Note: the PDK is modified. The flow below ran on IHP SG13G2 with a modified .lib file, in which the cells' delays, pin capacitances and power were randomly rescaled. The results are therefore not those of the original IHP SG13G2. The other PDK files (.lef, .gds, wire RC) are unchanged.

**src/rtl/avalon_test_master_if.sv**
```systemverilog
// Avalon-MM bus between the test master and the harness slave register file.
// Single-cycle accesses, no waitrequest; readdata is valid a fixed latency after the strobe.
interface avalon_test_master_if #(
    parameter int WIDTH = 32
) ();
    logic [3:0]       master_address;
    logic             master_read;
    logic             master_write;
    logic [WIDTH-1:0] master_writedata;
    logic [WIDTH-1:0] master_readdata;

    modport master (
        output master_address,
        output master_read,
        output master_write,
        output master_writedata,
        input  master_readdata
    );

    modport slave (
        input  master_address,
        input  master_read,
        input  master_write,
        input  master_writedata,
        output master_readdata
    );
endinterface

```
**src/rtl/avalon_test_master.sv**
```systemverilog
// Avalon-MM initiator that runs one arithmetic test on the harness: reset, enable for a
// programmed number of cycles, freeze, then read back data counter, event counter and rand_a.
module avalon_test_master #(
    parameter int WIDTH        = 32,
    parameter int CNT_WIDTH    = 32,
    parameter int RESET_HOLD   = 4,
    parameter int READ_LATENCY = 1
) (
    input  logic                 clk,
    input  logic                 reset,
    input  logic                 i_start,
    input  logic                 i_abort,
    input  logic [CNT_WIDTH-1:0] i_run_cycles,
    output logic                 o_busy,
    output logic                 o_done,
    output logic [WIDTH-1:0]     o_data_ctr,
    output logic [WIDTH-1:0]     o_event_ctr,
    output logic [WIDTH-1:0]     o_rand_a,
    output logic                 o_fail,
    avalon_test_master_if.master avm
);
    localparam int HOLD_W = (RESET_HOLD > 1) ? $clog2(RESET_HOLD) : 1;
    localparam int LAT_W  = (READ_LATENCY > 1) ? $clog2(READ_LATENCY) : 1;

    // Control word bits: [0] harness reset, [1] enable, [2] freeze
    localparam logic [WIDTH-1:0] CTRL_RST  = WIDTH'(1);
    localparam logic [WIDTH-1:0] CTRL_EN   = WIDTH'(2);
    localparam logic [WIDTH-1:0] CTRL_FRZ  = WIDTH'(6);
    localparam logic [WIDTH-1:0] CTRL_STOP = WIDTH'(4);

    typedef enum logic [3:0] {
        S_IDLE,
        S_WR_RST,
        S_HOLD,
        S_WR_EN,
        S_RUN,
        S_WR_FRZ,
        S_RD,
        S_RD_WAIT,
        S_WR_STOP,
        S_DONE,
        S_WR_ABORT
    } state_t;

    state_t               r_state;
    logic [CNT_WIDTH-1:0] r_run_cycles;
    logic [CNT_WIDTH-1:0] r_run_ctr;
    logic [HOLD_W-1:0]    r_hold_ctr;
    logic [LAT_W-1:0]     r_lat_ctr;
    logic [1:0]           r_rd_idx;
    logic                 r_busy;
    logic                 r_done;
    logic                 r_fail;
    logic [WIDTH-1:0]     r_data_ctr;
    logic [WIDTH-1:0]     r_event_ctr;
    logic [WIDTH-1:0]     r_rand_a;
    logic [3:0]           r_address;
    logic                 r_read;
    logic                 r_write;
    logic [WIDTH-1:0]     r_writedata;
    logic                 w_abort;

    // WR_ABORT already heads to IDLE, so a held abort cannot keep the FSM busy.
    assign w_abort = i_abort && (r_state != S_IDLE) && (r_state != S_DONE)
                     && (r_state != S_WR_ABORT);

    always_ff @(posedge clk) begin
        if (reset) begin
            r_state      <= S_IDLE;
            r_run_cycles <= '0;
            r_run_ctr    <= '0;
            r_hold_ctr   <= '0;
            r_lat_ctr    <= '0;
            r_rd_idx     <= '0;
            r_busy       <= 1'b0;
            r_done       <= 1'b0;
            r_fail       <= 1'b0;
            r_data_ctr   <= '0;
            r_event_ctr  <= '0;
            r_rand_a     <= '0;
            r_address    <= '0;
            r_read       <= 1'b0;
            r_write      <= 1'b0;
            r_writedata  <= '0;
        end else begin
            // Bus outputs are registered from the next state, so each access lasts one cycle
            r_address   <= '0;
            r_read      <= 1'b0;
            r_write     <= 1'b0;
            r_writedata <= '0;
            r_done      <= 1'b0;
            if (w_abort) begin
                r_state     <= S_WR_ABORT;
                r_write     <= 1'b1;
                r_writedata <= CTRL_RST;
            end else begin
                case (r_state)
                    S_IDLE: begin
                        if (i_start) begin
                            r_run_cycles <= i_run_cycles;
                            r_busy       <= 1'b1;
                            r_state      <= S_WR_RST;
                            r_write      <= 1'b1;
                            r_writedata  <= CTRL_RST;
                        end
                    end
                    S_WR_RST: begin
                        r_hold_ctr <= HOLD_W'(RESET_HOLD - 1);
                        r_state    <= S_HOLD;
                    end
                    S_HOLD: begin
                        if (r_hold_ctr == '0) begin
                            r_state     <= S_WR_EN;
                            r_write     <= 1'b1;
                            r_writedata <= CTRL_EN;
                        end else begin
                            r_hold_ctr <= r_hold_ctr - HOLD_W'(1);
                        end
                    end
                    S_WR_EN: begin
                        r_run_ctr <= r_run_cycles - CNT_WIDTH'(1);
                        if (r_run_cycles == '0) begin
                            r_state     <= S_WR_FRZ;
                            r_write     <= 1'b1;
                            r_writedata <= CTRL_FRZ;
                        end else begin
                            r_state <= S_RUN;
                        end
                    end
                    S_RUN: begin
                        if (r_run_ctr == '0) begin
                            r_state     <= S_WR_FRZ;
                            r_write     <= 1'b1;
                            r_writedata <= CTRL_FRZ;
                        end else begin
                            r_run_ctr <= r_run_ctr - CNT_WIDTH'(1);
                        end
                    end
                    S_WR_FRZ: begin
                        r_rd_idx  <= 2'd0;
                        r_state   <= S_RD;
                        r_read    <= 1'b1;
                        r_address <= 4'h2;
                    end
                    S_RD: begin
                        r_lat_ctr <= LAT_W'(READ_LATENCY - 1);
                        r_state   <= S_RD_WAIT;
                    end
                    S_RD_WAIT: begin
                        if (r_lat_ctr == '0) begin
                            case (r_rd_idx)
                                2'd0:    r_data_ctr  <= avm.master_readdata;
                                2'd1:    r_event_ctr <= avm.master_readdata;
                                default: r_rand_a    <= avm.master_readdata;
                            endcase
                            if (r_rd_idx == 2'd2) begin
                                r_state     <= S_WR_STOP;
                                r_write     <= 1'b1;
                                r_writedata <= CTRL_STOP;
                            end else begin
                                r_rd_idx  <= r_rd_idx + 2'd1;
                                r_state   <= S_RD;
                                r_read    <= 1'b1;
                                r_address <= 4'h3 + {2'b00, r_rd_idx};
                            end
                        end else begin
                            r_lat_ctr <= r_lat_ctr - LAT_W'(1);
                        end
                    end
                    S_WR_STOP: begin
                        r_done  <= 1'b1;
                        r_fail  <= (r_event_ctr != '0);
                        r_state <= S_DONE;
                    end
                    default: begin
                        r_busy  <= 1'b0;
                        r_state <= S_IDLE;
                    end
                endcase
            end
        end
    end

    assign o_busy               = r_busy;
    assign o_done               = r_done;
    assign o_fail               = r_fail;
    assign o_data_ctr           = r_data_ctr;
    assign o_event_ctr          = r_event_ctr;
    assign o_rand_a             = r_rand_a;
    assign avm.master_address   = r_address;
    assign avm.master_read      = r_read;
    assign avm.master_write     = r_write;
    assign avm.master_writedata = r_writedata;
endmodule
```
**src/flat_wrapper.sv**
```systemverilog
// flat-port wrapper written by rule: the top's interface ports become plain ports
module avalon_test_master_flat 
#(
    parameter int WIDTH        = 32,
    parameter int CNT_WIDTH    = 32,
    parameter int RESET_HOLD   = 4,
    parameter int READ_LATENCY = 1
)
  (clk, reset, i_start, i_abort, i_run_cycles, o_busy, o_done, o_data_ctr, o_event_ctr, o_rand_a, o_fail, avm_master_address, avm_master_read, avm_master_write, avm_master_writedata, avm_master_readdata);
  avalon_test_master_if #(.WIDTH(WIDTH)) avm_i ();
  input  logic clk;
  input  logic reset;
  input  logic i_start;
  input  logic i_abort;
  input  logic [CNT_WIDTH-1:0] i_run_cycles;
  output logic o_busy;
  output logic o_done;
  output logic [WIDTH-1:0] o_data_ctr;
  output logic [WIDTH-1:0] o_event_ctr;
  output logic [WIDTH-1:0] o_rand_a;
  output logic o_fail;
  output wire logic [$bits(avm_i.master_address)-1:0] avm_master_address;
  output wire logic [$bits(avm_i.master_read)-1:0] avm_master_read;
  output wire logic [$bits(avm_i.master_write)-1:0] avm_master_write;
  output wire logic [$bits(avm_i.master_writedata)-1:0] avm_master_writedata;
  input wire logic [$bits(avm_i.master_readdata)-1:0] avm_master_readdata;
  assign avm_master_address = avm_i.master_address;
  assign avm_master_read = avm_i.master_read;
  assign avm_master_write = avm_i.master_write;
  assign avm_master_writedata = avm_i.master_writedata;
  assign avm_i.master_readdata = avm_master_readdata;
  avalon_test_master #(.WIDTH(WIDTH), .CNT_WIDTH(CNT_WIDTH), .RESET_HOLD(RESET_HOLD), .READ_LATENCY(READ_LATENCY)) u_core (.clk(clk), .reset(reset), .i_start(i_start), .i_abort(i_abort), .i_run_cycles(i_run_cycles), .o_busy(o_busy), .o_done(o_done), .o_data_ctr(o_data_ctr), .o_event_ctr(o_event_ctr), .o_rand_a(o_rand_a), .o_fail(o_fail), .avm(avm_i));
endmodule
```
**config.mk**
```make
export PLATFORM = ihp-sg13g2
export DESIGN_NAME = avalon_test_master_flat
export DESIGN_NICKNAME = d
export VERILOG_FILES = /design/src/rtl/avalon_test_master_if.sv /design/src/rtl/avalon_test_master.sv /design/src/flat_wrapper.sv
export SDC_FILE = /design/constraint.sdc
export NUM_CORES = 1
export LEC_CHECK = 0
export BUFFER_PORTS_ARGS = -buffer_cell sg13g2_buf_2
export CORE_AREA = 20 20 260 322
export DETAILED_ROUTE_END_ITERATION = 8
export DIE_AREA = 0 0 280 342
export LIB_FILES = /design/modified/sg13g2_stdcell_typ_1p20V_25C.lib
export MAX_ROUTING_LAYER = Metal4
export PLACE_DENSITY = 0.46
export SYNTH_ARGS = -nofsm -noshare
export SYNTH_HDL_FRONTEND = slang
export SYNTH_SLANG_ARGS = --single-unit
```
**constraint.sdc**
```tcl
create_clock -name clk -period 6.66 [get_ports clk]
set_input_delay 1.332 -clock clk [delete_from_list [all_inputs] [get_ports clk]]
set_output_delay 1.332 -clock clk [all_outputs]
set_load 0.005 [all_outputs]
```
**ihp-sg13g2_excerpts/config.mk**
```make
# Excerpt of ihp-sg13g2/config.mk
# The design's config.mk overrides what is set with ?=.
export DONT_USE_CELLS += \
sg13g2_lgcp_1 \
sg13g2_sighold \
sg13g2_slgcp_1 \
sg13g2_dfrbp_2
export IO_PLACER_V ?= Metal2
export IO_PLACER_H ?= Metal3
export MIN_ROUTING_LAYER    ?= Metal2
export MAX_ROUTING_LAYER    ?= Metal5
```
**ihp-sg13g2_excerpts/tech.lef**
```lef
# Excerpt of ihp-sg13g2/lef/sg13g2_tech.lef
LAYER Metal1
  TYPE ROUTING ;
  DIRECTION HORIZONTAL ;
  PITCH 0.42 ;
  WIDTH 0.16 ;
END Metal1
LAYER Metal2
  TYPE ROUTING ;
  DIRECTION VERTICAL ;
  PITCH 0.48 ;
  WIDTH 0.20 ;
END Metal2
LAYER Metal3
  TYPE ROUTING ;
  DIRECTION HORIZONTAL ;
  PITCH 0.42 ;
  WIDTH 0.20 ;
END Metal3
LAYER Metal4
  TYPE ROUTING ;
  DIRECTION VERTICAL ;
  PITCH 0.48 ;
  WIDTH 0.20 ;
END Metal4
LAYER Metal5
  TYPE ROUTING ;
  DIRECTION HORIZONTAL ;
  PITCH 0.42 ;
  WIDTH 0.20 ;
END Metal5
# Excerpt of ihp-sg13g2/lef/sg13g2_stdcell.lef
SITE CoreSite
  CLASS CORE ;
  SIZE 0.48 BY 3.78 ;
END CoreSite
```
**ihp-sg13g2_excerpts/setRC.tcl**
```tcl
# Excerpt of ihp-sg13g2/setRC.tcl
# Resistance in kohm and capacitance in pF, per um of wire. Final timing uses extracted values instead.
set_layer_rc -layer Metal2 -resistance 2.53519E-03 -capacitance 1.69121E-04
set_layer_rc -layer Metal3 -resistance 1.54329E-03 -capacitance 1.82832E-04
set_layer_rc -layer Metal4 -resistance 6.31424E-04 -capacitance 1.66454E-04
set_layer_rc -layer Metal5 -resistance 6.84051E-04 -capacitance 8.57431E-05
set_wire_rc -signal -resistance 2.07259E-03 -capacitance 1.73072E-04
set_wire_rc -clock -resistance 2.48603E-03 -capacitance 1.44812E-04
```
**ihp-sg13g2_excerpts/modified/cells.lib**
```liberty
/* modified .lib: these are not the original PDK's values */
/* An excerpt, not the whole library; the values are the modified ones that the flow read. It holds,
   for a selection of cell families, the type with the most total area after synthesis of run 1.
   Some cells of the worst setup path after layout of run 1 are included. Delay tables are given for
   some arcs of that path, cut to the rows and columns near its slews and loads. Where several
   tables fit an arc's edges, the slowest sets its delay; tables that set no delay on this path are
   left out. The other tables are samples, cut to their first index points. Everything else is left
   out. */
/* /design/modified/sg13g2_stdcell_typ_1p20V_25C.lib (modified) */
library (sg13g2_stdcell_typ_1p20V_25C) {
  delay_model : table_lookup;
  capacitive_load_unit (1,pf);
  leakage_power_unit : "1pW";
  time_unit : "1ns";
  voltage_unit : "1V";
  nom_voltage : 1.2;
  power_lut_template (POWER_7x7ds1) {
    variable_1 : input_transition_time;
    variable_2 : total_output_net_capacitance;
  }
  lu_table_template (TIMING_DELAY_7x7ds1) {
    variable_1 : input_net_transition;
    variable_2 : total_output_net_capacitance;
  }
  power_lut_template (passive_POWER_7x1ds1) {
    variable_1 : input_transition_time;
  }
  cell (sg13g2_a21oi_1) {
    area : 9.072;
    cell_leakage_power : 236.967;
    pin (Y) {
      direction : "output";
      function : "!((A1*A2)+B1)";
      timing () {
        related_pin : "A2";
        timing_sense : negative_unate;
        timing_type : combinational;
        cell_fall (TIMING_DELAY_7x7ds1) {
          index_1 ("0.174, 0.3294");
          index_2 ("0.001, 0.0234");
          values ( \
            "0.149073, 0.338914", \
            "0.191991, 0.425849" \
          );
        }
      }
      timing () {
        related_pin : "B1";
        timing_sense : negative_unate;
        timing_type : combinational;
        when : "(A1 * !A2)";
        cell_fall (TIMING_DELAY_7x7ds1) {
          index_1 ("0.0186, 0.0966, 0.174");
          index_2 ("0.001, 0.0234, 0.039");
          values ( \
            "0.0362856, 0.121196, 0.1778", \
            "0.0717991, 0.196452, 0.258", \
            "0.0906971, 0.252681, 0.324838" \
          );
        }
      }
      internal_power () {
        related_pin : "B1";
        rise_power (POWER_7x7ds1) {
          index_1 ("0.0186, 0.0966");
          index_2 ("0.001, 0.0234");
          values ( \
            "0.00132287, 0.00158681", \
            "0.0012878, 0.00144001" \
          );
        }
      }
    }
    pin (A1) {
      direction : "input";
      capacitance : 0.00220016;
    }
    pin (A2) {
      direction : "input";
      capacitance : 0.00222613;
    }
    pin (B1) {
      direction : "input";
      capacitance : 0.00210115;
    }
  }
  cell (sg13g2_a221oi_1) {
    area : 14.5152;
    pin (Y) {
      direction : "output";
      function : "!((A1*A2)+(B1*B2)+C1)";
      timing () {
        related_pin : "B1";
        timing_sense : negative_unate;
        timing_type : combinational;
        when : "(A1 * !A2 * B2 * !C1)";
        cell_rise (TIMING_DELAY_7x7ds1) {
          index_1 ("0.0186, 0.0966, 0.174");
          index_2 ("0.001, 0.0234");
          values ( \
            "0.15556, 0.482858", \
            "0.199031, 0.531299", \
            "0.230785, 0.573625" \
          );
        }
      }
    }
    pin (A1) {
      direction : "input";
      capacitance : 0.00216558;
    }
    pin (A2) {
      direction : "input";
      capacitance : 0.0021918;
    }
    pin (B1) {
      direction : "input";
      capacitance : 0.00213491;
    }
    pin (B2) {
      direction : "input";
      capacitance : 0.00220503;
    }
    pin (C1) {
      direction : "input";
      capacitance : 0.00208481;
    }
  }
  cell (sg13g2_and2_1) {
    area : 9.072;
    cell_leakage_power : 216.048;
    pin (X) {
      direction : "output";
      function : "(A*B)";
      timing () {
        related_pin : "A";
        timing_sense : positive_unate;
        timing_type : combinational;
        cell_rise (TIMING_DELAY_7x7ds1) {
          index_1 ("0.0186, 0.0966, 0.174");
          index_2 ("0.001, 0.0234");
          values ( \
            "0.106739, 0.217482", \
            "0.158564, 0.270874", \
            "0.192574, 0.306214" \
          );
        }
      }
    }
    pin (A) {
      direction : "input";
      capacitance : 0.00226288;
    }
    pin (B) {
      direction : "input";
      capacitance : 0.00225715;
    }
  }
  cell (sg13g2_buf_1) {
    area : 7.2576;
    cell_leakage_power : 145.618;
    pin (X) {
      direction : "output";
      function : "A";
      timing () {
        related_pin : "A";
        timing_sense : positive_unate;
        timing_type : combinational;
        cell_rise (TIMING_DELAY_7x7ds1) {
          index_1 ("0.0966, 0.174, 0.3294, 0.6408");
          index_2 ("0.0234, 0.039");
          values ( \
            "0.289502, 0.374177", \
            "0.331311, 0.415825", \
            "0.393246, 0.477601", \
            "0.483076, 0.566707" \
          );
        }
      }
    }
    pin (A) {
      direction : "input";
      capacitance : 0.00165227;
    }
  }
  cell (sg13g2_buf_2) {
    area : 9.072;
    pin (X) {
      direction : "output";
      function : "A";
      timing () {
        related_pin : "A";
        timing_sense : positive_unate;
        timing_type : combinational;
        cell_fall (TIMING_DELAY_7x7ds1) {
          index_1 ("0.0186, 0.0966");
          index_2 ("0.001, 0.0468");
          values ( \
            "0.118433, 0.237782", \
            "0.188818, 0.310689" \
          );
        }
      }
    }
    pin (A) {
      direction : "input";
      capacitance : 0.00191206;
    }
  }
  cell (sg13g2_dfrbpq_1) {
    area : 48.9888;
    cell_leakage_power : 704.512;
    pin (Q) {
      direction : "output";
      function : "IQ";
      timing () {
        related_pin : "CLK";
        timing_sense : non_unate;
        timing_type : rising_edge;
        cell_rise (TIMING_DELAY_7x7ds1) {
          index_1 ("0.0186, 0.0966, 0.174");
          index_2 ("0.001, 0.0234, 0.039");
          values ( \
            "0.256352, 0.363352, 0.43439", \
            "0.317968, 0.425911, 0.49714", \
            "0.360065, 0.46781, 0.53902" \
          );
        }
      }
    }
    pin (CLK) {
      direction : "input";
      capacitance : 0.00199417;
      internal_power () {
        rise_power (passive_POWER_7x1ds1) {
          index_1 ("0.0186, 0.0966, 0.174");
          values ( \
            "0.00905838, 0.00874161, 0.00876326" \
          );
        }
      }
    }
    pin (D) {
      direction : "input";
      capacitance : 0.00102213;
    }
    pin (RESET_B) {
      direction : "input";
      capacitance : 0.0036624;
    }
    ff (IQ,IQN) {
      clear : "RESET_B'";
      clocked_on : "CLK";
      next_state : "D";
    }
  }
  cell (sg13g2_inv_1) {
    area : 5.4432;
    cell_leakage_power : 115.926;
    pin (Y) {
      direction : "output";
      function : "!(A)";
      timing () {
        related_pin : "A";
        timing_sense : negative_unate;
        timing_type : combinational;
        cell_rise (TIMING_DELAY_7x7ds1) {
          index_1 ("0.0186, 0.0966");
          index_2 ("0.001, 0.0234");
          values ( \
            "0.0265285, 0.109517", \
            "0.0513851, 0.164319" \
          );
        }
      }
    }
    pin (A) {
      direction : "input";
      capacitance : 0.00240866;
    }
  }
  cell (sg13g2_mux2_1) {
    area : 18.144;
    cell_leakage_power : 312.851;
    pin (X) {
      direction : "output";
      function : "(!S*A0)+(S*A1)";
      timing () {
        related_pin : "A0";
        timing_sense : positive_unate;
        timing_type : combinational;
        cell_rise (TIMING_DELAY_7x7ds1) {
          index_1 ("0.0186, 0.0966, 0.174");
          index_2 ("0.001, 0.0234");
          values ( \
            "0.125975, 0.238582", \
            "0.182603, 0.295741", \
            "0.221138, 0.3357" \
          );
        }
      }
    }
    pin (A0) {
      direction : "input";
      capacitance : 0.00236347;
    }
    pin (A1) {
      direction : "input";
      capacitance : 0.00245192;
    }
    pin (S) {
      direction : "input";
      capacitance : 0.00429276;
    }
  }
  cell (sg13g2_nand2_1) {
    area : 7.2576;
    cell_leakage_power : 150.304;
    pin (Y) {
      direction : "output";
      function : "!(A*B)";
      timing () {
        related_pin : "A";
        timing_sense : negative_unate;
        timing_type : combinational;
        cell_rise (TIMING_DELAY_7x7ds1) {
          index_1 ("0.0186, 0.0966, 0.174");
          index_2 ("0.001, 0.0234");
          values ( \
            "0.0279431, 0.106838", \
            "0.0537579, 0.159301", \
            "0.0666405, 0.200869" \
          );
        }
      }
      internal_power () {
        related_pin : "B";
        rise_power (POWER_7x7ds1) {
          index_1 ("0.0186, 0.0966");
          index_2 ("0.001, 0.0234");
          values ( \
            "0.00141943, 0.00152679", \
            "0.00130842, 0.00142773" \
          );
        }
      }
    }
    pin (A) {
      direction : "input";
      capacitance : 0.00219331;
    }
    pin (B) {
      direction : "input";
      capacitance : 0.00226337;
    }
  }
  cell (sg13g2_nor2_1) {
    area : 7.2576;
    cell_leakage_power : 179.944;
    pin (Y) {
      direction : "output";
      function : "!(A+B)";
      timing () {
        related_pin : "A";
        timing_sense : negative_unate;
        timing_type : combinational;
        cell_rise (TIMING_DELAY_7x7ds1) {
          index_1 ("0.0186, 0.0966, 0.174");
          index_2 ("0.001, 0.0234");
          values ( \
            "0.0553712, 0.22825", \
            "0.086606, 0.269333", \
            "0.103578, 0.305179" \
          );
        }
      }
    }
    pin (A) {
      direction : "input";
      capacitance : 0.00249336;
    }
    pin (B) {
      direction : "input";
      capacitance : 0.00239363;
    }
  }
  cell (sg13g2_o21ai_1) {
    area : 9.072;
    cell_leakage_power : 252.014;
    pin (Y) {
      direction : "output";
      function : "!((A1+A2)*B1)";
      timing () {
        related_pin : "A1";
        timing_sense : negative_unate;
        timing_type : combinational;
        cell_rise (TIMING_DELAY_7x7ds1) {
          index_1 ("0.0186, 0.0966, 0.174");
          index_2 ("0.001, 0.0234");
          values ( \
            "0.0728572, 0.243753", \
            "0.10393, 0.279075", \
            "0.124134, 0.309304" \
          );
        }
      }
    }
    pin (A1) {
      direction : "input";
      capacitance : 0.00370871;
    }
    pin (A2) {
      direction : "input";
      capacitance : 0.00367466;
    }
    pin (B1) {
      direction : "input";
      capacitance : 0.00353059;
    }
  }
  cell (sg13g2_or3_1) {
    area : 12.7008;
    pin (X) {
      direction : "output";
      function : "(A+B+C)";
      timing () {
        related_pin : "B";
        timing_sense : positive_unate;
        timing_type : combinational;
        cell_fall (TIMING_DELAY_7x7ds1) {
          index_1 ("0.0186, 0.0966, 0.174, 0.3294");
          index_2 ("0.001, 0.0234, 0.039");
          values ( \
            "0.190879, 0.30261, 0.35899", \
            "0.232845, 0.344975, 0.401963", \
            "0.263982, 0.378469, 0.435832", \
            "0.311628, 0.431072, 0.489185" \
          );
        }
      }
    }
    pin (A) {
      direction : "input";
      capacitance : 0.00215321;
    }
    pin (B) {
      direction : "input";
      capacitance : 0.00209793;
    }
    pin (C) {
      direction : "input";
      capacitance : 0.00199456;
    }
  }
  cell (sg13g2_or4_1) {
    area : 14.5152;
    cell_leakage_power : 276.763;
    pin (X) {
      direction : "output";
      function : "(A+B+C+D)";
    }
    pin (A) {
      direction : "input";
      capacitance : 0.00214792;
    }
    pin (B) {
      direction : "input";
      capacitance : 0.00207263;
    }
    pin (C) {
      direction : "input";
      capacitance : 0.00204544;
    }
    pin (D) {
      direction : "input";
      capacitance : 0.0019773;
    }
  }
  cell (sg13g2_tiehi) {
    area : 7.2576;
    cell_leakage_power : 66.1954;
    pin (L_HI) {
      direction : "output";
      function : "1";
    }
  }
  cell (sg13g2_xnor2_1) {
    area : 14.5152;
    cell_leakage_power : 223.982;
    pin (Y) {
      direction : "output";
      function : "!(A^B)";
      timing () {
        related_pin : "A";
        timing_sense : non_unate;
        timing_type : combinational;
        cell_rise (TIMING_DELAY_7x7ds1) {
          index_1 ("0.0186, 0.0966, 0.174");
          index_2 ("0.001, 0.0234, 0.039");
          values ( \
            "0.0941053, 0.322498, 0.47808", \
            "0.141752, 0.378149, 0.534361", \
            "0.171352, 0.426215, 0.583776" \
          );
        }
      }
    }
    pin (A) {
      direction : "input";
      capacitance : 0.00410391;
    }
    pin (B) {
      direction : "input";
      capacitance : 0.00371447;
    }
  }
}
```
The following results are with the modified .lib, not the original.
# Use of the excerpt's cells after synthesis of run 1
# synth_cell_usage
lib_cell	n	area_um2
dfrbpq_1	179	8769.0
nand2_1	319	2315.2
a21oi_1	208	1887.0
buf_1	101	733.0
o21ai_1	54	489.9
nor2_1	49	355.6
a221oi_1	14	203.2
buf_2	22	199.6
mux2_1	10	181.4
inv_1	23	125.2
and2_1	13	117.9
or4_1	8	116.1
or3_1	7	88.9
xnor2_1	3	43.5
tiehi	1	7.3
types not in the excerpt (20)	174	2078.8
all cells	1185	17711.7

# Cell delays on the worst setup path of the routed design of run 1
# With extracted wires. A load is pins plus wire; the timer also models wire resistance, so a delay can differ from the table's value at that load.
# layout_path_start
kind	input to register
port_arrival_ns	1.3320
# layout_arcs
lib_cell	arc	edge_in_out	input_wire_delay_ns	input_transition_ns	fanout	output_load_pF	arc_delay_ns
buf_2	A->X	fall->fall	0.0006	0.0011	5	0.0221	0.1572
inv_1	A->Y	fall->rise	0.0003	0.0874	6	0.0228	0.1547
a21oi_1	B1->Y	rise->fall	0.0002	0.1389	5	0.0220	0.2179
a21oi_1	A2->Y	fall->rise	0.0003	0.2492	7	0.0355	0.5608
buf_1	A->X	rise->rise	0.0002	0.5300	8	0.0376	0.5268
buf_1	A->X	rise->rise	0.0014	0.3116	8	0.0362	0.4552
a21oi_1	A2->Y	rise->fall	0.0009	0.2991	1	0.0040	0.2132
or3_1	B->X	fall->fall	0.0000	0.1251	1	0.0033	0.2559
a221oi_1	B1->Y	fall->rise	0.0000	0.0530	1	0.0019	0.1884
# layout_path_end
arrival_time_ns	4.0660
required_time_ns	6.9875
path_slack_ns	2.9215

The following results are with the modified .lib, not the original.
==> results of run 1 <==
[logic make-up after synthesis]
family	count (synthesis)	synth area share
flip-flops	179	0.4951
XOR/XNOR	5	0.004098
AND/OR/NAND/NOR	518	0.2399
AO/OA/AOI/OAI	297	0.1595
other	2	0.0008195
buffers and inverters	174	0.09035
multiplexers	10	0.01024
[power groups by stage]
stage          Sequential [W]  Clock, W  Combinational, W
3_3_place_gp          0.00136         0          0.000503
6_report              0.00134   0.00102          0.000503
3_5_place_dp          0.00136         0          0.000500
5_1_grt               0.00135   0.00109          0.000584
2_1_floorplan         0.00132         0          0.000394
4_1_cts               0.00134   0.00104          0.000504
[sequential cells by signal, summed over array words and instances, names as in the netlist]
signal and cells:
u_core.r_rd_idx 2, u_core.r_run_cycles 32, u_core.avm.master_address 3, u_core.o_data_ctr 32
u_core.o_rand_a 32, u_core.avm.master_writedata 3, u_core.o_done 1, u_core.o_event_ctr 32
u_core.avm.master_write 1, u_core.r_state 4, u_core.o_busy 1, u_core.r_run_ctr 32
u_core.o_fail 1, u_core.r_hold_ctr 2, u_core.avm.master_read 1
[worst max-delay path by stage]
stage,end,startpoint,slack [ns]
2_1_floorplan,u_core.r_run_ctr[25],i_abort,3.53
5_1_grt,u_core.o_event_ctr[29],i_abort,2.69
4_1_cts,u_core.r_run_ctr[18],i_abort,3.00
6_report,u_core.r_run_ctr[18],i_abort,2.92
3_3_place_gp,u_core.r_run_ctr[18],i_abort,2.52
3_5_place_dp,u_core.r_run_ctr[18],i_abort,2.36
[metrics by stage]
step | utilization | hold WS, ns
4_1_cts | 0.3122 | 0.4582
3_3_place_gp | 0.2795 | 0.4299
3_5_place_dp | 0.2795 | 0.4364
2_1_floorplan | - | 0.4080
6_report | 0.3122 | 0.4470
5_1_grt | 0.3122 | 0.4841
[worst register-to-register path, stage delays in order, from the launching register on]
cell,delay [ns]
dfrbpq_1,0.36
buf_1,0.35
nor2b_1,0.21
a21oi_1,0.27
a21oi_1,0.56
buf_1,0.53
buf_1,0.46
a21oi_1,0.21
or3_1,0.26
a221oi_1,0.19
[cells in the final DEF, fill, tap and decap left out, drive strengths merged]
cell / synthesis / final
a21o: 7 / 7
a21oi: 209 / 209
a221oi: 14 / 14
a22oi: 13 / 13
and2: 13 / 13
and3: 2 / 2
and4: 2 / 2
buf: 151 / 329
dfrbpq: 179 / 179
inv: 23 / 23
mux2: 10 / 10
nand2: 319 / 319
nand2b: 14 / 14
nand3: 18 / 18
nand3b: 3 / 3
nand4: 16 / 16
nor2: 49 / 49
nor2b: 10 / 10
nor3: 32 / 32
nor4: 19 / 19
o21ai: 54 / 54
or2: 6 / 6
or3: 7 / 7
or4: 8 / 8
tiehi: 1 / 179
tielo: 1 / 30
xnor2: 3 / 3
xor2: 2 / 2
[cell type report]
class                      instances  area, um^2  area share
sequential                       179        8769      0.3926
multi-input combinational        830        7328      0.3281
clock buffer                      62        2341      0.1048
timing repair buffer             267        2253      0.1009
tie                              209        1517     0.06792
inverter                          23       125.2    0.005606
[per-layer routing]
| metal | share of wire | GRT usage |
|---|---|---|
| Metal5 | 0 | - |
| Metal4 | 0.021 | 0.001240 |
| Metal3 | 0.47 | 0.1052 |
| Metal2 | 0.50 | 0.1428 |
==> metrics, run 1 <==
post-cts resize count 0; min Tclk post-route 3.739 ns; synth cell count leaders nand2_1, a21oi_1, dfrbpq_1, buf_1, o21ai_1; Post-Layout Cell Count 1570; I/O Pins 205; reg2reg start u_core.r_state[0]; Finished Cell Area 22330 um^2; Final Power 0.002862 W; Slew Limit Fails 0; DRT iter0 DRCs 430; Post-Route WL 44800 um; CP peak stage delay 0.56 ns; #FFs+latches synth 179; Starting Density 0.2476; Seq pwr share 0.468; gr usage total 0.08471; H-Tree Depth 5; Die Height 342 um; wire length on Metal2 22600 um; root buf cell buf_16; CTS Sinks 179; DRC 0; period utilization 0.5613; I/O Buffers 174; Inst Count DP 1508; n_diodes 0; crit path max-delay cell type a21oi_1; Synth top area share 0.4951; Clock Path Buffers 3; via count 8838; number of fill cells in the layout 4857; RR Endpoint u_core.r_run_ctr[18]; Synth area leaders dfrbpq_1, nand2_1, a21oi_1; P per Cell Area 128.1 nW/um^2; share of cells above drive strength 1 0.1554; Clock Power Share 0.356; switching pwr 0.0007607 W; post-route ant nets 0; Logic pwr share 0.176; Rel. slew slack 0.7343; Int Power 0.002097 W; Max Fanout on Critical Path 8; distinct cell type count after synthesis 35; peak supply drop 1.856 mV; Num CTS Buffers 49; RSZ-0062 raised after global routing no; Clock Latency Late Sink 0.59 ns; Hold Path Class reg2reg; crit path DAT 4.07 ns; Yosys top cell by area dfrbpq_1; minimum setup slack after placement 2.360 ns; CTS tree built; crit-path leading delay family buffers and inverters; Synth Warn # 1; Netlist Area Pre-Place 17710 um^2; largest net degree at the start of global routing 17; tapcell count 0; R2R Setup Slk 3.02 ns; Cell Rows 79; Startpoint Class primary input; WL/cell 28.53 um; worst hold stages 2; # setup viols final 0; Synth-to-Final Area Change 26.09%; worst-path cell chain buf_2, inv_1, a21oi_1, a21oi_1, buf_1, buf_1, a21oi_1, or3_1, a221oi_1; drt via density 5.629; Core ar. 71530 um^2; Metal4 wire length 941 um; critical path class in2reg; initial antenna violation count 0; vias in the first global route 9398; static leakage 3722 nW; GR Overflow Total 0; Gate Count Post-Synth 1185; Die Wd 280 um; Hold Path Sink u_core.r_run_ctr[31]; f_max 267.5 MHz; post-detail-place hpwl 35740 um; Slew @ Worst Pin 0.6663 ns; final RePlAce weighted congestion 0.7056; max-fanout violation count 1; max_cap viols 0; outcome complete, but fails checks; # hold bufs at CTS 0; NumNets Final 1627; post-route setup slack 2.921 ns; final setup TNS 0 ns; Seq/Total Area, Yosys 0.4951; clock transition at the registers of the reported paths 0.04 ns; CP bufs+invs 4; Hold Vio Cnt, Final 0; Synth Area per Inst 14.95 um^2; postcts setup bufs 0; Area after DPL 19990 um^2; Levels on crit path 9; switching portion of total power 0.2658; Main synth FF type dfrbpq_1; Crit. End Element flip-flop; most frequent cell after synthesis nand2_1; worst reg-to-reg path cell count 9; failing checks fanout limit; die area 95760 um^2; DR WL Metal3 21250 um; CP most frequent cell a21oi_1; first-pass GRT wire length 67460 um; Layout Skew 0.01617 ns; Worst Min Path Start u_core.r_run_ctr[31]; Worst EP required 6.99 ns; router iterations before antenna repair 5
(Power assumes the default switching activity.)
==> run 2: changes to the inputs <==
- ABC_AREA: default -> 1
- CORE_AREA: 20 20 260 322 -> 20 20 246 305
- DIE_AREA: 0 0 280 342 -> 0 0 266 325
- PLACE_DENSITY: 0.46 -> 0.47
- clock period: 6.66 -> 3.6 ns (I/O delays scaled with it)
The following results are with the modified .lib, not the original.
==> run 2 against run 1 <==
Effect of this change:
- the run still ends with fanout limit unresolved
- register-to-register slack worse by 2.8 ns
- largest power group unchanged
- area after synthesis is 11% lower
- sequential power increased by 91%
- clock skew decreased by 0.0070 ns
- non-clock buffer count up 29
- worst hold slack improved by 0.0016 ns
==> metrics, run 2 <==
outcome complete, but fails checks; failing checks fanout limit; initial antenna violation count 0; Main synth FF type dfrbpq_1; post-route setup slack 0.2460 ns; R2R Setup Slk 0.25 ns; Crit. End Element flip-flop; final RePlAce weighted congestion 0.6323; Netlist Area Pre-Place 15730 um^2; commonest non-fill, non-tap cell in the layout o21ai_1; Num CTS Buffers 49; final setup TNS 0 ns; Die Wd 266 um; CTS Sinks 179; switching pwr 0.001327 W; n_diodes 0; Synth Warn # 1; Synth area leaders dfrbpq_1, o21ai_1, a21oi_1; critical path class reg2reg; clock transition at the registers of the reported paths 0.04 ns; minimum setup slack after placement 0.07225 ns; Core ar. 63100 um^2; peak supply drop 7.835 mV; reg2reg start u_core.r_state[2]; post-detail-place hpwl 30060 um; Post-Layout Cell Count 1494; static leakage 3199 nW; Clock Path Buffers 3; switching portion of total power 0.2495; DR WL Metal3 18150 um; Max Fanout on Critical Path 8; RSZ-0062 raised after global routing yes; Post-Route WL 37670 um; gr usage total 0.07780; die area 86450 um^2; root buf cell buf_16; Int Power 0.003987 W; period utilization 0.9317; DRT iter0 DRCs 304; P per Cell Area 249.0 nW/um^2; CTS tree built; Seq/Total Area, Yosys 0.5574; NumNets Final 1551; I/O Pins 205; # setup viols final 0; drt via density 5.171; worst reg-to-reg path cell count 15; Startpoint Class flip-flop; Final Util 0.3384; share of cells above drive strength 1 0.1801; router iterations before antenna repair 4; Slew Limit Fails 0; #FFs+latches synth 179; Cell Rows 74; max_cap viols 0; Metal4 wire length 418 um; I/O Buffers 174; Hold Path Class in2reg; via count 7726; Rel. slew slack 0.7966; vias in the first global route 7905; GR Overflow Total 0; crit path DAT 3.72 ns; Die Height 325 um; most frequent cell after synthesis o21ai_1; critical path startpoint u_core.r_state[2]; Synth-to-Final Area Change 35.74%; WL/cell 25.21 um; largest net degree at the start of global routing 17; wire length on Metal2 19100 um; Synth Area per Inst 15.36 um^2; FF/Latch Area 8773 um^2; number of fill cells in the layout 4209; distinct cell type count after synthesis 30; Slew @ Worst Pin 0.5099 ns; Clock Latency Late Sink 0.59 ns; # hold bufs at CTS 0; f_max 298.2 MHz; max-fanout violation count 1; Fin Hold WS 0.4485 ns; Worst EP required 3.96 ns; Gate Count Post-Synth 1024; worst hold stages 3; synth cell count leaders o21ai_1, dfrbpq_1, inv_1, a21oi_1, buf_1; worst setup path end u_core.r_run_ctr[29]; H-Tree Depth 5; first-pass GRT wire length 55600 um; Layout Skew 0.009125 ns; area of the multi-input gates 5325 um^2; Synth top area share 0.5574; Logic pwr share 0.167; min Tclk post-route 3.354 ns; RR Endpoint u_core.r_run_ctr[29]; post-route ant nets 0; tapcell count 0; Hold Vio Cnt, Final 0; Clock Power Share 0.351; Starting Density 0.2493; Inst Count DP 1416; Seq pwr share 0.482; Yosys top cell by area dfrbpq_1; DRC 0; commonest cells after routing, fill and taps aside o21ai_1, buf_2, tiehi
run 2: area by class of cell:
class,instances,area share
clock buffer,62,0.1096
sequential,179,0.4108
inverter,163,0.04163
tie,209,0.07103
timing repair buffer,296,0.1176
multi-input combinational,585,0.2494
run 2: worst min path at each step:
stage | start | end | slack (ns)
after global routing | i_run_cycles[21] | u_core.r_run_cycles[21] | 0.40
after CTS | i_run_cycles[17] | u_core.r_run_cycles[17] | 0.41
after detailed placement | u_core.o_rand_a[3] | u_core.o_rand_a[3] | 0.45
after floorplan | u_core.r_run_cycles[3] | u_core.r_run_cycles[3] | 0.45
after global placement | u_core.o_rand_a[3] | u_core.o_rand_a[3] | 0.45
final | i_run_cycles[21] | u_core.r_run_cycles[21] | 0.45
run 2: power groups by stage:
stage / Clock [W] / Combinational (W) / Sequential [W]
CTS: 0.00191 / 0.000873 / 0.00256
detailed placement: 0 / 0.000868 / 0.00259
global placement: 0 / 0.000871 / 0.00259
floorplan: 0 / 0.000590 / 0.00257
global route: 0.00200 / 0.00105 / 0.00258
finish: 0.00187 / 0.000889 / 0.00256
run 2: through the flow:
step | total power, W | instance area [um^2]
2_1_floorplan | 0.003155 | 17240
3_3_place_gp | 0.003463 | 18830
3_5_place_dp | 0.003462 | 18830
4_1_cts | 0.005346 | 21170
5_1_grt | 0.005625 | 21360
6_report | 0.005317 | 21360
run 2: timing repair:
item | 4_1_cts | 5_1_grt
gates resized for setup | 0 | 17
endpoints found under the setup margin | 0 | 18
setup buffers | 0 | 16
endpoints found under the hold margin | 0 | 0
run 2: metal layers:
layer	track usage	share of wire	vias up
Metal5	-	0	-
Metal4	0.0007824	0.011	0
Metal3	0.09753	0.48	67
Metal2	0.1306	0.51	3435
Metal1	-	-	4224
run 2: cell families (layout without fill, tap and decap cells):
logic type      Yosys count  count (layout)  share of synthesized area
compound gates          362             362                     0.2094
buf+inv                 258             521                     0.1051
simple gates            211             211                     0.1161
flops                   179             179                     0.5574
xor+xnor                 12              12                    0.01107
other cells               2             209                  0.0009226
run 2: worst max-delay path, cell delays in order, from the launching register on:
cell      delay [ns]
dfrbpq_2        0.32
inv_2           0.05
nor2_2          0.06
nand2_2         0.12
buf_1           0.30
buf_2           0.34
buf_2           0.32
buf_1           0.37
nand2_1         0.13
o21ai_1         0.11
and3_1          0.29
nand3_1         0.21
nor2b_2         0.14
nand2_2         0.08
xnor2_1         0.18
a21oi_2         0.12
==> run 3: changes to the inputs <==
- CORE_AREA: 20 20 246 305 -> 20 20 234 321
- DIE_AREA: 0 0 266 325 -> 0 0 254 341
- PLACE_DENSITY: 0.47 -> 0.46
The following results are with the modified .lib, not the original.
==> run 3 against run 2 <==
Effect of this change:
- the run still ends with fanout limit unresolved
- combinational power is 2% lower
- non-clock buffer count is 2 lower
- largest cell class unchanged
- sequential power hardly changed
- count of clock-buffer cells in the layout stayed put
==> metrics, run 3 (synthesized netlist as in run 2, its figures left out) <==
outcome complete, but fails checks; failing checks fanout limit; static leakage 3186 nW; clock transition at the registers of the reported paths 0.05 ns; critical path startpoint u_core.r_state[2]; Max Fanout on Critical Path 8; WL/cell 25.41 um; Post-Route WL 37910 um; period utilization 0.9270; Startpoint Class flip-flop; post-detail-place hpwl 30570 um; Slew @ Worst Pin 0.4931 ns; n_diodes 0; Clock Path Buffers 3; GR Overflow Total 0; Hold Path Class in2reg; drt via density 5.101; switching pwr 0.001313 W; largest net degree at the start of global routing 17; die area 86610 um^2; gr usage total 0.08007; # setup viols final 0; H-Tree Depth 5; Cell Rows 78; initial antenna violation count 0; Final Util 0.3387; tapcell count 0; I/O Buffers 174; Clock Latency Late Sink 0.59 ns; critical path class reg2reg; RSZ-0062 raised after global routing yes; Synth-to-Final Area Change 35.58%; Clock Power Share 0.351; f_max 299.7 MHz; final RePlAce weighted congestion 0.6919; Slew Limit Fails 0; Fin Hold WS 0.4375 ns; crit path DAT 3.70 ns; via count 7611; minimum setup slack after placement 0.1098 ns; I/O Pins 205; max_cap viols 0; first-pass GRT wire length 56760 um; DRT iter0 DRCs 247; post-route setup slack 0.2628 ns; root buf cell buf_16; peak supply drop 2.296 mV; Rel. slew slack 0.8033; Num CTS Buffers 49; commonest cells after routing, fill and taps aside o21ai_1, buf_2, tiehi; Crit. End Element flip-flop; Worst EP required 3.97 ns; Die Height 341 um; Seq pwr share 0.484; Hold Vio Cnt, Final 0; reg2reg start u_core.r_state[2]; CTS Sinks 179; max-fanout violation count 1; post-route ant nets 0; Int Power 0.003987 W; router iterations before antenna repair 4; CTS tree built; Starting Density 0.2498; Worst Min Path Start reset; Layout Skew 0.01151 ns; vias in the first global route 7989; Die Wd 254 um; DRC 0; Core ar. 62980 um^2; switching portion of total power 0.2476; Logic pwr share 0.165; NumNets Final 1549; share of cells above drive strength 1 0.1803; min Tclk post-route 3.337 ns; commonest non-fill, non-tap cell in the layout o21ai_1; P per Cell Area 248.6 nW/um^2; # hold bufs at CTS 0
-- run 3: timing repair --
action | 4_1_cts | 5_1_grt
setup endpoints to repair | 0 | 14
gates resized for setup | 0 | 10
setup buffers | 0 | 13
-- run 3: critical path, cell delays in order, from the launching register on --
cell and delay, ns:
dfrbpq_2 0.33, inv_2 0.05, nor2_2 0.14, nand2_2 0.19, buf_8 0.25, o21ai_1 0.16
nand4_1 0.27, nor3_2 0.18, nand4_1 0.20, nor3_2 0.18, nand4_1 0.22, nor2b_2 0.17
nand3_1 0.25, nor2b_2 0.15, nand2_2 0.08, xnor2_1 0.18, a21oi_2 0.12
-- run 3: stage by stage --
| stage | setup TNS [ns] | total power (W) | area, um^2 | std cells |
|---|---|---|---|---|
| 3_5_place_dp | 0 | 0.003459 | 18850 | 1417 |
| 4_1_cts | 0 | 0.005338 | 21190 | 1479 |
| 5_1_grt | -0.05825 | 0.005626 | 21330 | 1492 |
| 6_report | 0 | 0.005303 | 21330 | 1492 |
| 2_1_floorplan | 0 | 0.003155 | 17240 | 1231 |
| 3_3_place_gp | 0 | 0.003452 | 18850 | 1417 |
-- run 3: layer usage --
metal | vias up | routed length (um) | track usage
Metal5 | - | 0 | -
Metal4 | 0 | 221 | 0
Metal3 | 65 | 18690 | 0.1022
Metal2 | 3327 | 19000 | 0.1319
Metal1 | 4219 | - | -
-- run 3: area by class of cell --
| cell class | instances | area, um^2 |
|---|---|---|
| fill | 4236 | 41650 |
| inverter | 163 | 889.1 |
| multi-input combinational | 585 | 5296 |
| clock buffer | 62 | 2341 |
| sequential | 179 | 8776 |
| timing repair buffer | 294 | 2511 |
| tie | 209 | 1517 |
-- run 3: power by group through the flow --
| stage | Clock (W) | Sequential, W | Combinational [W] |
|---|---|---|---|
| 6_report | 0.00186 | 0.00257 | 0.000873 |
| 5_1_grt | 0.00200 | 0.00259 | 0.00104 |
| 4_1_cts | 0.00191 | 0.00257 | 0.000864 |
| 3_5_place_dp | 0 | 0.00260 | 0.000860 |
| 3_3_place_gp | 0 | 0.00260 | 0.000854 |
| 2_1_floorplan | 0 | 0.00257 | 0.000590 |
-- run 3: final timing paths --
path	to	slack, ns	cells past startpoint
min reg2reg	u_core.o_rand_a[22]	0.46	2
max reg2reg	u_core.r_run_ctr[29]	0.26	16
max	u_core.r_run_ctr[29]	0.26	16
min	u_core.r_run_ctr[3]	0.44	2
